===== config.mk =====
export PLATFORM = ihp-sg13g2
export DESIGN_NAME = timer_ctrl
export DESIGN_NICKNAME = d
export VERILOG_FILES = /design/src/rtl/timer_ctrl.sv
export SDC_FILE = /design/constraint.sdc
export NUM_CORES = 1
export LEC_CHECK = 0
export BUFFER_PORTS_ARGS = -buffer_cell sg13g2_buf_2
export CORE_ASPECT_RATIO = 1.5
export CORE_MARGIN = 22
export CORE_UTILIZATION = 50
export CTS_CLUSTER_SIZE = 8
export DETAILED_ROUTE_END_ITERATION = 8
export GPL_ROUTABILITY_DRIVEN = 0
export PLACE_DENSITY = 0.68
export SYNTH_ARGS = -nofsm -noshare
export SYNTH_HDL_FRONTEND = slang
export SYNTH_SLANG_ARGS = --single-unit

===== constraint.sdc =====
create_clock -name clk -period 1.5 [get_ports clk]
set_input_delay 0.3 -clock clk [delete_from_list [all_inputs] [get_ports clk]]
set_output_delay 0.3 -clock clk [all_outputs]
set_load 0.02 [all_outputs]

===== src/rtl/timer_ctrl.sv =====
// -----------------------------------------------------------------------------
// timer_ctrl
//   Programmable interval timer for the CPU register bus. A prescaler divides
//   clk down to ticks, and a DW-bit counter counts ticks up to a compare value.
//   On a compare match the PENDING flag is set, which drives a maskable
//   interrupt. The timer runs in either periodic or one-shot mode, sequenced by
//   an IDLE/RUN/DONE state machine.
//
// Ports
//   clk      : system clock (posedge)
//   rst      : asynchronous reset, active-low
//   wr_en    : register write strobe (one clk per write)
//   rd_en    : register read strobe
//   addr     : 0=CTRL 1=PRESC 2=CMP 3=CNT
//   wdata    : write data
//   rdata    : registered read data, held between reads
//   irq_ack  : one-clk pulse that clears PENDING
//   irq      : registered PENDING & IRQ_EN
//   tick_out : registered one-clk pulse per prescaler tick (RUN only)
//
// CTRL layout: b0 EN, b1 PERIODIC, b2 IRQ_EN, b8 PENDING (write 1 to clear),
//              b9 DONE (read-only). EN reads back as "state is RUN".
// DW must be at least 10 so that the CTRL status bits fit.
// -----------------------------------------------------------------------------
module timer_ctrl #(
  parameter int DW        = 16,
  parameter int PRESC_RST = 50000
) (
  input  logic          clk,
  input  logic          rst,
  input  logic          wr_en,
  input  logic          rd_en,
  input  logic [1:0]    addr,
  input  logic [DW-1:0] wdata,
  output logic [DW-1:0] rdata,
  input  logic          irq_ack,
  output logic          irq,
  output logic          tick_out
);

  typedef enum logic [1:0] {S_IDLE, S_RUN, S_DONE} state_t;

  state_t        state_q, state_d;
  logic          per_q, per_d;
  logic          irqen_q, irqen_d;
  logic          pending_q, pending_d;
  logic [DW-1:0] presc_q, presc_d;
  logic [DW-1:0] cmp_q, cmp_d;
  logic [DW-1:0] cnt_q, cnt_d;
  logic [DW-1:0] pcnt_q, pcnt_d;
  logic [DW-1:0] rdata_q, rdata_d;
  logic          irq_q, irq_d;
  logic          tick_out_q, tick_out_d;

  logic          ctrl_wr, presc_wr, cmp_wr, cnt_wr;
  logic          tick, match;
  logic [DW-1:0] ctrl_rd;

  assign ctrl_wr  = wr_en && (addr == 2'd0);
  assign presc_wr = wr_en && (addr == 2'd1);
  assign cmp_wr   = wr_en && (addr == 2'd2);
  assign cnt_wr   = wr_en && (addr == 2'd3);

  // ---------------------------------------------------------------------------
  // FSM: state register
  // ---------------------------------------------------------------------------
  always_ff @(posedge clk or negedge rst) begin
    if (!rst) state_q <= S_IDLE;
    else      state_q <= state_d;
  end

  // FSM: next state. A CTRL write always decides the state from the written
  // EN bit, so writing EN=0 in the match clk still lands in IDLE.
  always_comb begin
    state_d = state_q;
    if (ctrl_wr)
      state_d = wdata[0] ? S_RUN : S_IDLE;
    else if (match && !per_q)
      state_d = S_DONE;
  end

  // FSM: outputs. Ticks and matches only happen while running.
  always_comb begin
    tick  = (state_q == S_RUN) && (pcnt_q == presc_q);
    match = tick && (cnt_q == cmp_q);
  end

  // ---------------------------------------------------------------------------
  // Datapath next-state
  // ---------------------------------------------------------------------------
  always_comb begin
    ctrl_rd    = '0;
    ctrl_rd[0] = (state_q == S_RUN);
    ctrl_rd[1] = per_q;
    ctrl_rd[2] = irqen_q;
    ctrl_rd[8] = pending_q;
    ctrl_rd[9] = (state_q == S_DONE);

    per_d   = ctrl_wr ? wdata[1] : per_q;
    irqen_d = ctrl_wr ? wdata[2] : irqen_q;
    presc_d = presc_wr ? wdata : presc_q;
    cmp_d   = cmp_wr ? wdata : cmp_q;

    // A bus write to CNT overrides the tick in the same clk.
    if (cnt_wr)     cnt_d = wdata;
    else if (match) cnt_d = '0;
    else if (tick)  cnt_d = cnt_q + 1'b1;
    else            cnt_d = cnt_q;

    // The prescaler restarts from 0 whenever RUN is entered or left, on a
    // PRESC write, and after each tick.
    if (state_q != S_RUN || state_d != S_RUN || presc_wr || tick)
      pcnt_d = '0;
    else
      pcnt_d = pcnt_q + 1'b1;

    // Setting PENDING takes priority over any clear in the same clk.
    if (match)                            pending_d = 1'b1;
    else if (irq_ack || (ctrl_wr && wdata[8])) pending_d = 1'b0;
    else                                  pending_d = pending_q;

    irq_d      = pending_q & irqen_q;
    tick_out_d = tick;

    rdata_d = rdata_q;
    if (rd_en) begin
      case (addr)
        2'd0:    rdata_d = ctrl_rd;
        2'd1:    rdata_d = presc_q;
        2'd2:    rdata_d = cmp_q;
        default: rdata_d = cnt_q;
      endcase
    end
  end

  always_ff @(posedge clk or negedge rst) begin
    if (!rst) begin
      per_q      <= 1'b0;
      irqen_q    <= 1'b0;
      pending_q  <= 1'b0;
      presc_q    <= DW'(PRESC_RST);
      cmp_q      <= '1;
      cnt_q      <= '0;
      pcnt_q     <= '0;
      rdata_q    <= '0;
      irq_q      <= 1'b0;
      tick_out_q <= 1'b0;
    end else begin
      per_q      <= per_d;
      irqen_q    <= irqen_d;
      pending_q  <= pending_d;
      presc_q    <= presc_d;
      cmp_q      <= cmp_d;
      cnt_q      <= cnt_d;
      pcnt_q     <= pcnt_d;
      rdata_q    <= rdata_d;
      irq_q      <= irq_d;
      tick_out_q <= tick_out_d;
    end
  end

  assign rdata    = rdata_q;
  assign irq      = irq_q;
  assign tick_out = tick_out_q;

endmodule


===== ihp-sg13g2_excerpts/config.mk =====
# From ihp-sg13g2/config.mk (excerpt)
# The design's config.mk overrides what is set with ?=.
export DONT_USE_CELLS += \
sg13g2_lgcp_1 \
sg13g2_sighold \
sg13g2_slgcp_1 \
sg13g2_dfrbp_2
export CORE_MARGIN ?= 17.5
export PLACE_DENSITY ?= 0.65
export MIN_ROUTING_LAYER    ?= Metal2
export MAX_ROUTING_LAYER    ?= Metal5

===== ihp-sg13g2_excerpts/tech.lef =====
# From ihp-sg13g2/lef/sg13g2_tech.lef (excerpt)
LAYER Metal2
  TYPE ROUTING ;
  DIRECTION VERTICAL ;
  PITCH 0.48 ;
  WIDTH 0.20 ;
END Metal2
LAYER Metal3
  TYPE ROUTING ;
  DIRECTION HORIZONTAL ;
  PITCH 0.42 ;
  WIDTH 0.20 ;
END Metal3
LAYER Metal4
  TYPE ROUTING ;
  DIRECTION VERTICAL ;
  PITCH 0.48 ;
  WIDTH 0.20 ;
END Metal4
LAYER Metal5
  TYPE ROUTING ;
  DIRECTION HORIZONTAL ;
  PITCH 0.42 ;
  WIDTH 0.20 ;
END Metal5
# From ihp-sg13g2/lef/sg13g2_stdcell.lef (excerpt)
SITE CoreSite
  CLASS CORE ;
  SIZE 0.48 BY 3.78 ;
END CoreSite

===== ihp-sg13g2_excerpts/setRC.tcl =====
# From ihp-sg13g2/setRC.tcl (excerpt)
# kohm/um and pF/um, for estimates until the routed wires are extracted.
set_layer_rc -layer Metal2 -resistance 2.53519E-03 -capacitance 1.69121E-04
set_layer_rc -layer Metal3 -resistance 1.54329E-03 -capacitance 1.82832E-04
set_layer_rc -layer Metal4 -resistance 6.31424E-04 -capacitance 1.66454E-04
set_layer_rc -layer Metal5 -resistance 6.84051E-04 -capacitance 8.57431E-05
set_wire_rc -signal -resistance 2.07259E-03 -capacitance 1.73072E-04
set_wire_rc -clock -resistance 2.48603E-03 -capacitance 1.44812E-04

===== ihp-sg13g2_excerpts/cells.lib =====
/* An excerpt, not the whole library; the values are those that the flow read. Cells: for some kinds
   of gate, the type with the most instances after synthesis of the first run. It also covers part
   of the worst setup path after synthesis of the first run. Some of that path's arcs have their
   delay table, with only the index points near the path's slews and loads. Other cells, attributes
   and tables are omitted. */
/* ihp-sg13g2/lib/sg13g2_stdcell_typ_1p20V_25C.lib */
library (sg13g2_stdcell_typ_1p20V_25C) {
  delay_model : table_lookup;
  capacitive_load_unit (1,pf);
  leakage_power_unit : "1pW";
  time_unit : "1ns";
  voltage_unit : "1V";
  nom_temperature : 25;
  nom_voltage : 1.2;
  operating_conditions (sg13g2_stdcell_typ_1p20V_25C) {
    process : 1;
    temperature : 25;
    voltage : 1.2;
  }
  lu_table_template (TIMING_DELAY_7x7ds1) {
    variable_1 : input_net_transition;
    variable_2 : total_output_net_capacitance;
  }
  cell (sg13g2_buf_8) {
    area : 23.5872;
    pin (X) {
      direction : "output";
      function : "A";
      timing () {
        related_pin : "A";
        timing_sense : positive_unate;
        timing_type : combinational;
        cell_rise (TIMING_DELAY_7x7ds1) {
          index_1 ("0.0186, 0.0966, 0.174, 0.3294");
          index_2 ("0.001, 0.1872");
          values ( \
            "0.0558704, 0.128711", \
            "0.0936785, 0.167695", \
            "0.118276, 0.194256", \
            "0.153844, 0.234287" \
          );
        }
      }
    }
    pin (A) {
      direction : "input";
      capacitance : 0.00856578;
      rise_capacitance : 0.00870885;
      fall_capacitance : 0.00842272;
    }
  }
  cell (sg13g2_dfrbpq_1) {
    area : 48.9888;
    cell_leakage_power : 510.516;
    pin (Q) {
      direction : "output";
      function : "IQ";
      timing () {
        related_pin : "CLK";
        timing_sense : non_unate;
        timing_type : rising_edge;
        cell_rise (TIMING_DELAY_7x7ds1) {
          index_1 ("0.0186, 0.0966");
          index_2 ("0.001, 0.0234");
          values ( \
            "0.156312, 0.221556", \
            "0.193883, 0.259702" \
          );
        }
      }
    }
    pin (CLK) {
      direction : "input";
      capacitance : 0.00276968;
      rise_capacitance : 0.00296935;
      fall_capacitance : 0.00253673;
    }
    pin (D) {
      direction : "input";
      capacitance : 0.00141962;
      rise_capacitance : 0.00140953;
      fall_capacitance : 0.00142972;
    }
    pin (RESET_B) {
      direction : "input";
      capacitance : 0.00508666;
      rise_capacitance : 0.00509659;
      fall_capacitance : 0.00507838;
    }
    ff (IQ,IQN) {
      clear : "RESET_B'";
      clocked_on : "CLK";
      next_state : "D";
    }
  }
  cell (sg13g2_inv_1) {
    area : 5.4432;
    cell_leakage_power : 63.0032;
    pin (Y) {
      direction : "output";
      function : "!(A)";
    }
    pin (A) {
      direction : "input";
      capacitance : 0.00286745;
      rise_capacitance : 0.0029192;
      fall_capacitance : 0.00281571;
    }
  }
  cell (sg13g2_nand2_1) {
    area : 7.2576;
    cell_leakage_power : 81.2456;
    pin (Y) {
      direction : "output";
      function : "!(A*B)";
    }
    pin (A) {
      direction : "input";
      capacitance : 0.00288593;
      rise_capacitance : 0.00292764;
      fall_capacitance : 0.00284422;
    }
    pin (B) {
      direction : "input";
      capacitance : 0.00297812;
      rise_capacitance : 0.00309603;
      fall_capacitance : 0.0028602;
    }
  }
  cell (sg13g2_nand4_1) {
    area : 10.8864;
    pin (Y) {
      direction : "output";
      function : "!(A*B*C*D)";
      timing () {
        related_pin : "D";
        timing_sense : negative_unate;
        timing_type : combinational;
        cell_fall (TIMING_DELAY_7x7ds1) {
          index_1 ("0.0186, 0.0966, 0.174");
          index_2 ("0.001, 0.0234, 0.039");
          values ( \
            "0.0829563, 0.26089, 0.383439", \
            "0.108794, 0.289985, 0.412895", \
            "0.1265, 0.313436, 0.436884" \
          );
        }
      }
    }
    pin (A) {
      direction : "input";
      capacitance : 0.00287103;
      rise_capacitance : 0.00290247;
      fall_capacitance : 0.00283958;
    }
    pin (B) {
      direction : "input";
      capacitance : 0.00301034;
      rise_capacitance : 0.00310698;
      fall_capacitance : 0.00291369;
    }
    pin (C) {
      direction : "input";
      capacitance : 0.00302907;
      rise_capacitance : 0.00313842;
      fall_capacitance : 0.00291972;
    }
    pin (D) {
      direction : "input";
      capacitance : 0.00299934;
      rise_capacitance : 0.00312127;
      fall_capacitance : 0.00287742;
    }
  }
  cell (sg13g2_nor4_2) {
    area : 21.7728;
    pin (Y) {
      direction : "output";
      function : "!(A+B+C+D)";
      timing () {
        related_pin : "B";
        timing_sense : negative_unate;
        timing_type : combinational;
        cell_rise (TIMING_DELAY_7x7ds1) {
          index_1 ("0.0966, 0.174, 0.3294");
          index_2 ("0.001, 0.0468, 0.078");
          values ( \
            "0.131772, 0.407908, 0.592791", \
            "0.148284, 0.429142, 0.614416", \
            "0.171035, 0.469407, 0.655678" \
          );
        }
      }
    }
    pin (A) {
      direction : "input";
      capacitance : 0.00575888;
      rise_capacitance : 0.00569235;
      fall_capacitance : 0.0058254;
    }
    pin (B) {
      direction : "input";
      capacitance : 0.00571716;
      rise_capacitance : 0.00569981;
      fall_capacitance : 0.0057345;
    }
    pin (C) {
      direction : "input";
      capacitance : 0.00567206;
      rise_capacitance : 0.00570015;
      fall_capacitance : 0.00564397;
    }
    pin (D) {
      direction : "input";
      capacitance : 0.00553397;
      rise_capacitance : 0.00571868;
      fall_capacitance : 0.00534926;
    }
  }
  cell (sg13g2_o21ai_1) {
    area : 9.072;
    cell_leakage_power : 126.64;
    pin (Y) {
      direction : "output";
      function : "!((A1+A2)*B1)";
    }
    pin (A1) {
      direction : "input";
      capacitance : 0.00337155;
      rise_capacitance : 0.00346418;
      fall_capacitance : 0.00327892;
    }
    pin (A2) {
      direction : "input";
      capacitance : 0.0033406;
      rise_capacitance : 0.00352754;
      fall_capacitance : 0.00315366;
    }
    pin (B1) {
      direction : "input";
      capacitance : 0.00320963;
      rise_capacitance : 0.00329962;
      fall_capacitance : 0.00311964;
    }
  }
}

Cells and area after synthesis of the first run, for the excerpt's cell types
{ "synth_cells_by_type": {"columns": ["cell", "n", "area_um2"], "rows": [
  ["dfrbpq_1", 87, 4262.0],
  ["nand2_1", 51, 370.1],
  ["o21ai_1", 49, 444.5],
  ["inv_1", 39, 212.3],
  ["nand4_1", 23, 250.4],
  ["buf_8", 7, 165.1],
  ["nor4_2", 3, 65.3],
  ["types not in the excerpt (20)", 239, 2737.4],
  ["all cells", 498, 8507.2]
]} }

Slew, load and delay along the worst setup path after synthesis of the first run
OpenSTA, ideal clock, no wires.
{ "synth_launch": {"kind": "register -> register", "launch_clk_at_ns": 0.0000} }
{ "synth_arcs": {"columns": ["cell", "arc", "edge_in_out", "in_slew_ns", "fanout", "load_cap_pF", "arc_delay_ns"], "rows": [
  ["dfrbpq_1", "CLK to Q", "rise to rise", 0.0000, 1, 0.0087, 0.1698],
  ["buf_8", "A to X", "rise to rise", 0.0467, 7, 0.0225, 0.0780],
  ["xor2_1", "B to X", "rise to rise", 0.0260, 1, 0.0031, 0.0900],
  ["nand4_1", "D to Y", "rise to fall", 0.0567, 1, 0.0057, 0.1335],
  ["nor4_2", "B to Y", "fall to rise", 0.1045, 6, 0.0294, 0.3048],
  ["buf_8", "A to X", "rise to rise", 0.3056, 10, 0.0298, 0.1607],
  ["nor3_1", "A to Y", "rise to fall", 0.0412, 1, 0.0032, 0.0422],
  ["o21ai_1", "A2 to Y", "fall to rise", 0.0511, 1, 0.0031, 0.0858],
  ["nand3_1", "C to Y", "rise to fall", 0.0744, 1, 0.0014, 0.0783]
]} }
{ "synth_path_end": {"arrival_time_ns": 1.1430, "required_ns": 1.3745, "setup_slack_ns": 0.2315} }

==> flow_metrics.tcl, run 1 <==
set metrics [dict create \
    finalWirelength_um 16720 \
    overflow 0 \
    cts_root_buffer "buf_8" \
    cts_tree "done" \
    grt_max_degree 17 \
    route.vias.total 3826 \
    drc 0 \
    critPathCaptureType "flip-flop" \
    regArea_um2 4264 \
    ant_nets 0 \
    setup_viol 0 \
    hold_path_end "cmp_q[12]" \
    drv_fanout 1 \
    ys_seq_area_share_pct 50.10 \
    worstSetupStartpointType "flip-flop" \
    finalCriticalPeriod_ns 1.417 \
    cts.sinks 87 \
    r2r_cells 8 \
    hold_viol 0 \
    timing.rr.end "cnt_q[12]" \
    placed_area_um2 9063 \
    r2r_slack_ns 0.08 \
    status "finished, violations left" \
    synth.area.top_cells "dfrbpq_1, o21ai_1, xor2_1" \
    numPortBuffers 40 \
    final_common_cell "dfrbpq_1" \
    rows 42 \
    timing.slew.headroom_pct 86.79 \
    final.setup.tns_ns 0 \
    pin_count 41 \
    fillers 911 \
    wl_per_cell_um 27.68 \
    ys.warnings.count 1 \
    whs_path_depth 2 \
    grt_pass1_vias 3892 \
    arrival_ns 1.59 \
    area_growth_syn_to_layout_pct 16.46 \
    clk_path_buf_depth 2 \
    final_area_um2 9908 \
    synth.distinct_cells 27 \
    cp.required_ns 1.67 \
    antenna_found_initial 0 \
    drive_above_1_share_pct 13.58 \
    die_h_um 203.8 \
    fmax_ghz 0.7058 \
    drv_cap 0 \
    coreArea_um2 16840 \
    dp_hpwl_um 13380 \
    finalClockSkew_ns 0.006714 \
    rr_startpoint "cnt_q[7]" \
    first_iter_violations 237 \
    grt_util_all_layers_pct 7.912 \
    path_max_fanout 8 \
    slew_viol_final 0 \
    grt_pass1_wl_um 26650 \
    die-area_um2 30670 \
    leakagePower_nw 491.8 \
    drt-vias-per-instance 6.334 \
    layout_common_cells "dfrbpq_1, buf_1, buf_2" \
    synth_nets 521 \
    vdd_drop_max_mv 13.02 \
    cts.reportedPaths.clkPinSlew_ns 0.03 \
    worstHoldStart "wdata[12]" \
    synth_top_area_share_pct 50.10 \
    chipWidth_um 150.5 \
    hold_slack_ns 0.1490 \
    violations "fanout limit" \
    syn_avg_cell_area_um2 17.08 \
    htreeDepth 4 \
    ys_seq_elements 87 \
    syn_inst 498 \
    cts_buffers 17 \
    n_antenna_cell 0 \
    critPathKind "reg2reg" \
    final_nets 620 \
    multiInputGateArea_um2 3596 \
    clk_latency_ns 0.30 \
    synth_largest_area_cell "dfrbpq_1" \
    finalCritPeriodShare_pct 94.46 \
    worst_slew_pin_slew_ns 0.3312 \
    initial_core_util_pct 50.52 \
    powerDensity_nw_per_um2 700.3 \
    synth_area_um2 8508 \
    dr.pass1.iters 4 \
    tap_cells 0 \
    total_power_mw 6.939 \
    hold_path_class "in2reg" \
]
[state kept, by name, summed over array words and instances, names as in the netlist]
signal and cells:
cnt_q 16, rdata 16, per_q 1, state_q 2, irqen_q 1, cmp_q 16
tick_out 1, pcnt_q 16, pending_q 1, irq 1, presc_q 16
[layout make-up]
cell class / count / area share, %
clock buffers: 17 / 7.563
clock inverters: 9 / 0.4944
inverters: 39 / 2.161
multi-input cells: 332 / 36.29
flip-flops and latches: 87 / 43.03
repair buffers: 120 / 10.46
[worst max-delay path, stage by stage (launching register included)]
cell      delay [ns]
dfrbpq_1        0.24
xor2_1          0.15
nand4_1         0.18
nor4_2          0.22
buf_2           0.16
buf_8           0.09
nor2_1          0.04
o21ai_1         0.14
a22oi_1         0.08
[routing by layer]
metal | GRT usage [%] | routed length [µm]
Metal4 | 0.7144 | 1223
Metal2 | 21.10 | 8925
Metal3 | 10.97 | 6571
Metal5 | 0 | 0
[Yosys cell counts]
cell type	n
buf_8	7
nand2_1	51
nor2b_1	7
inv_1	39
buf_4	4
buf_1	21
a22oi_1	15
and2_1	8
xnor2_1	18
xor2_1	28
nor4_2	3
nor2_1	35
nand2b_1	4
a21oi_1	22
nand3_1	17
nor4_1	3
o21ai_1	49
nor3_1	14
and3_1	5
mux2_1	20
nand2_2	1
buf_2	8
nand4_1	23
dfrbpq_1	87
and4_1	3
a21o_1	1
mux4_1	5
[how the worst max path moves through the flow]
stage,start,to,slack (ns)
2_1_floorplan,cnt_q[1],cnt_q[13],0.23
3_3_place_gp,cnt_q[7],cnt_q[12],0.03
3_5_place_dp,cnt_q[4],cnt_q[12],0.06
4_1_cts,cnt_q[1],cnt_q[12],0.04
5_1_grt,cnt_q[0],cnt_q[12],-0.01
6_report,cnt_q[7],cnt_q[12],0.08
[power breakdown]
| part | switching (mW) | total [mW] | internal, mW |
|---|---|---|---|
| sequential | 0.205 | 3.73 | 3.53 |
| combinational | 0.466 | 0.866 | 0.400 |
| clock | 0.728 | 2.34 | 1.61 |
[cell families after synthesis]
group | after synthesis | share of synthesized area, %
and+or+nand+nor | 174 | 18.15
AOI/OAI and AO/OA | 87 | 9.634
DFF | 87 | 50.10
buffers and inverters | 79 | 7.763
xor gates and xnor gates | 46 | 7.849
muxes | 25 | 6.505
[timing repair]
action | 4_1_cts | 5_1_grt
resized for setup | 0 | 7
hold buffers | 0 | 0
setup endpoints to repair | 0 | 27
setup buffers | 0 | 3
[per-stage QoR]
stage,setup slack (ns),util (%),instances
6_report,0.08311,58.83,604
5_1_grt,-0.009643,58.83,604
4_1_cts,0.03999,58.55,601
3_5_place_dp,0.06027,53.81,575
3_3_place_gp,0.02854,53.81,575
2_1_floorplan,0.2315,-,498
Power figures use the tool's default switching activity.
==> inputs of run 2 (changes only) <==
- CELL_PAD_IN_SITES_DETAIL_PLACEMENT: default -> 1
- CELL_PAD_IN_SITES_GLOBAL_PLACEMENT: default -> 2
- CORE_UTILIZATION: 50 -> 41
- PLACE_DENSITY: 0.68 -> 0.8
- SETUP_SLACK_MARGIN: default -> 0.2
==> flow_metrics.tcl, run 2 (same netlist as run 1, synthesis figures left out) <==
set metrics [dict create \
    drv_fanout 1 \
    drv_cap 0 \
    setup_slack_ns 0.06524 \
    vdd_drop_max_mv 8.179 \
    first_iter_violations 261 \
    cts_root_buffer "buf_8" \
    hold_buffers 0 \
    rows 46 \
    grt_max_degree 17 \
    grt_util_all_layers_pct 7.974 \
    finalWirelength_um 20440 \
    critPathKind "reg2reg" \
    overflow 0 \
    worst_slew_pin_slew_ns 0.2729 \
    finalCriticalPeriod_ns 1.435 \
    tap_cells 0 \
    path_max_fanout 5 \
    powerDensity_nw_per_um2 679.1 \
    violations "fanout limit" \
    cts.reportedPaths.clkPinSlew_ns 0.03 \
    route.vias.total 4137 \
    comb_power_share_pct 14.8 \
    antenna_found_initial 0 \
    n_antenna_cell 0 \
    clkPwrFrac_pct 33.0 \
    timing.slew.headroom_pct 89.12 \
    p_sw_mw 1.527 \
    finalClockSkew_ns 0.01017 \
    layout_common_cells "buf_1, buf_2, nand2_1" \
    clk_path_buf_depth 2 \
    hold_slack_ns 0.1454 \
    die-area_um2 35620 \
    total_power_mw 7.163 \
    internal_power_mw 5.635 \
    cts_tree "done" \
    cp_num_buf_inv 3 \
    instances_no_fill 634 \
    final_common_cell "buf_1" \
    cts.sinks 87 \
    grt_pass1_vias 4177 \
    hold_path_class "in2reg" \
    coreArea_um2 20360 \
    switching_share_pct 21.32 \
    setup_viol 0 \
    clk_latency_ns 0.30 \
    die_h_um 220.4 \
    status "finished, violations left" \
    initial_core_util_pct 41.78 \
    pwr-share-seq_pct 52.2 \
    worstSetupStartpointType "flip-flop" \
    dr.pass1.iters 5 \
    cts_buffers 17 \
    critPathCaptureType "flip-flop" \
    hold_viol 0 \
    htreeDepth 4 \
    area_growth_syn_to_layout_pct 23.97 \
    crit_chain "xor2_1 -> nand4_1 -> nor4_2 -> buf_4 -> buf_2 -> buf_8 -> nor2_1 -> o21ai_1 -> a22oi_1" \
    drt-vias-per-instance 6.525 \
    cp_slowest_cell "nor4_2" \
    grt_setup_unrepaired "yes" \
    fmax_ghz 0.6970 \
    leakagePower_nw 627.0 \
    wl_per_cell_um 32.25 \
    slew_viol_final 0 \
    grt_pass1_wl_um 30930 \
    dpl.cell_count 570 \
    cp.required_ns 1.68 \
    numPortBuffers 40 \
    dp_hpwl_um 15300 \
    arrival_ns 1.61 \
    chipWidth_um 161.6 \
    cp_top_family "simple AND/OR/NAND/NOR gates" \
    drc 0 \
    final_nets 650 \
    cpPeakStageDelay_ns 0.22 \
    drive_above_1_share_pct 26.66 \
    pre_cts_ws_ns 0.02485 \
    pin_count 41 \
    finalCritPeriodShare_pct 95.65 \
    ant_nets 0 \
]
-- run 2: cell types whose count changed in the layout (fill, tap and decap cells not counted), moves of 6 or more --
cell,previous run,this run
dfrbpq_1,86,43
dfrbpq_2,1,44
nor2_1,35,20
nor2_2,0,15
buf_1,62,74
buf_8,4,16
nor3_1,14,8
nor3_2,0,6
-- run 2: cell type report --
class	count	area, µm²
Fill cell	1357	9818
Sequential cell	87	4342
Multi-Input combinational cell	332	3716
Timing Repair Buffer	150	1477
Clock buffer	17	749.3
Inverter	39	214.1
Clock inverter	9	48.99
-- run 2: final timing paths --
kind                           start          end  slack (ns)  cells past startpoint
max                         cmp_q[9]     cnt_q[9]        0.07                      9
min                        wdata[12]    cmp_q[12]        0.15                      2
max reg2reg                 cmp_q[9]     cnt_q[9]        0.07                      9
min reg2reg                pcnt_q[0]    pcnt_q[0]        0.29                      1
max in group asynchronous        rst  presc_q[10]        0.76                      3
min in group asynchronous        rst   pcnt_q[13]        0.26                      1
-- run 2: layer usage --
metal / vias up / GRT usage [%] / wire length (µm)
Metal1: 2035 / - / -
Metal2: 1981 / 22.27 / 11720
Metal3: 121 / 10.76 / 7874
Metal4: 0 / 0.2836 / 848
Metal5: - / 0 / 0
-- run 2: worst reg2reg max path: cells and delay by family (launching register included) --
kind	cells	stage delay, ns
compound gates	2	0.17
simple gates	3	0.44
buf+inv	3	0.32
flops	1	0.20
xor+xnor	1	0.18
-- run 2: stage by stage --
| step | cell area [µm²] | setup TNS [ns] | util [%] |
|---|---|---|---|
| after floorplan | 8508 | 0 | - |
| after global placement | 9054 | 0 | 44.46 |
| after detailed placement | 9054 | 0 | 44.46 |
| after CTS | 10280 | 0 | 50.50 |
| after global routing | 10550 | -0.05015 | 51.79 |
| final | 10550 | 0 | 51.79 |
-- run 2: power by group through the flow --
stage               registers, mW  logic (mW)  clock network [mW]
floorplan                    3.72       0.629                   0
global placement             3.76       0.861                   0
detailed placement           3.77       0.885                   0
CTS                          3.74        1.01                2.40
global route                 3.77        1.16                2.49
finish                       3.74        1.06                2.37
-- run 2: repair_timing --
item	CTS	global route
pin swaps	42	37
setup buffers	30	8
endpoints found under the setup margin	35	35
gates resized for setup	65	34
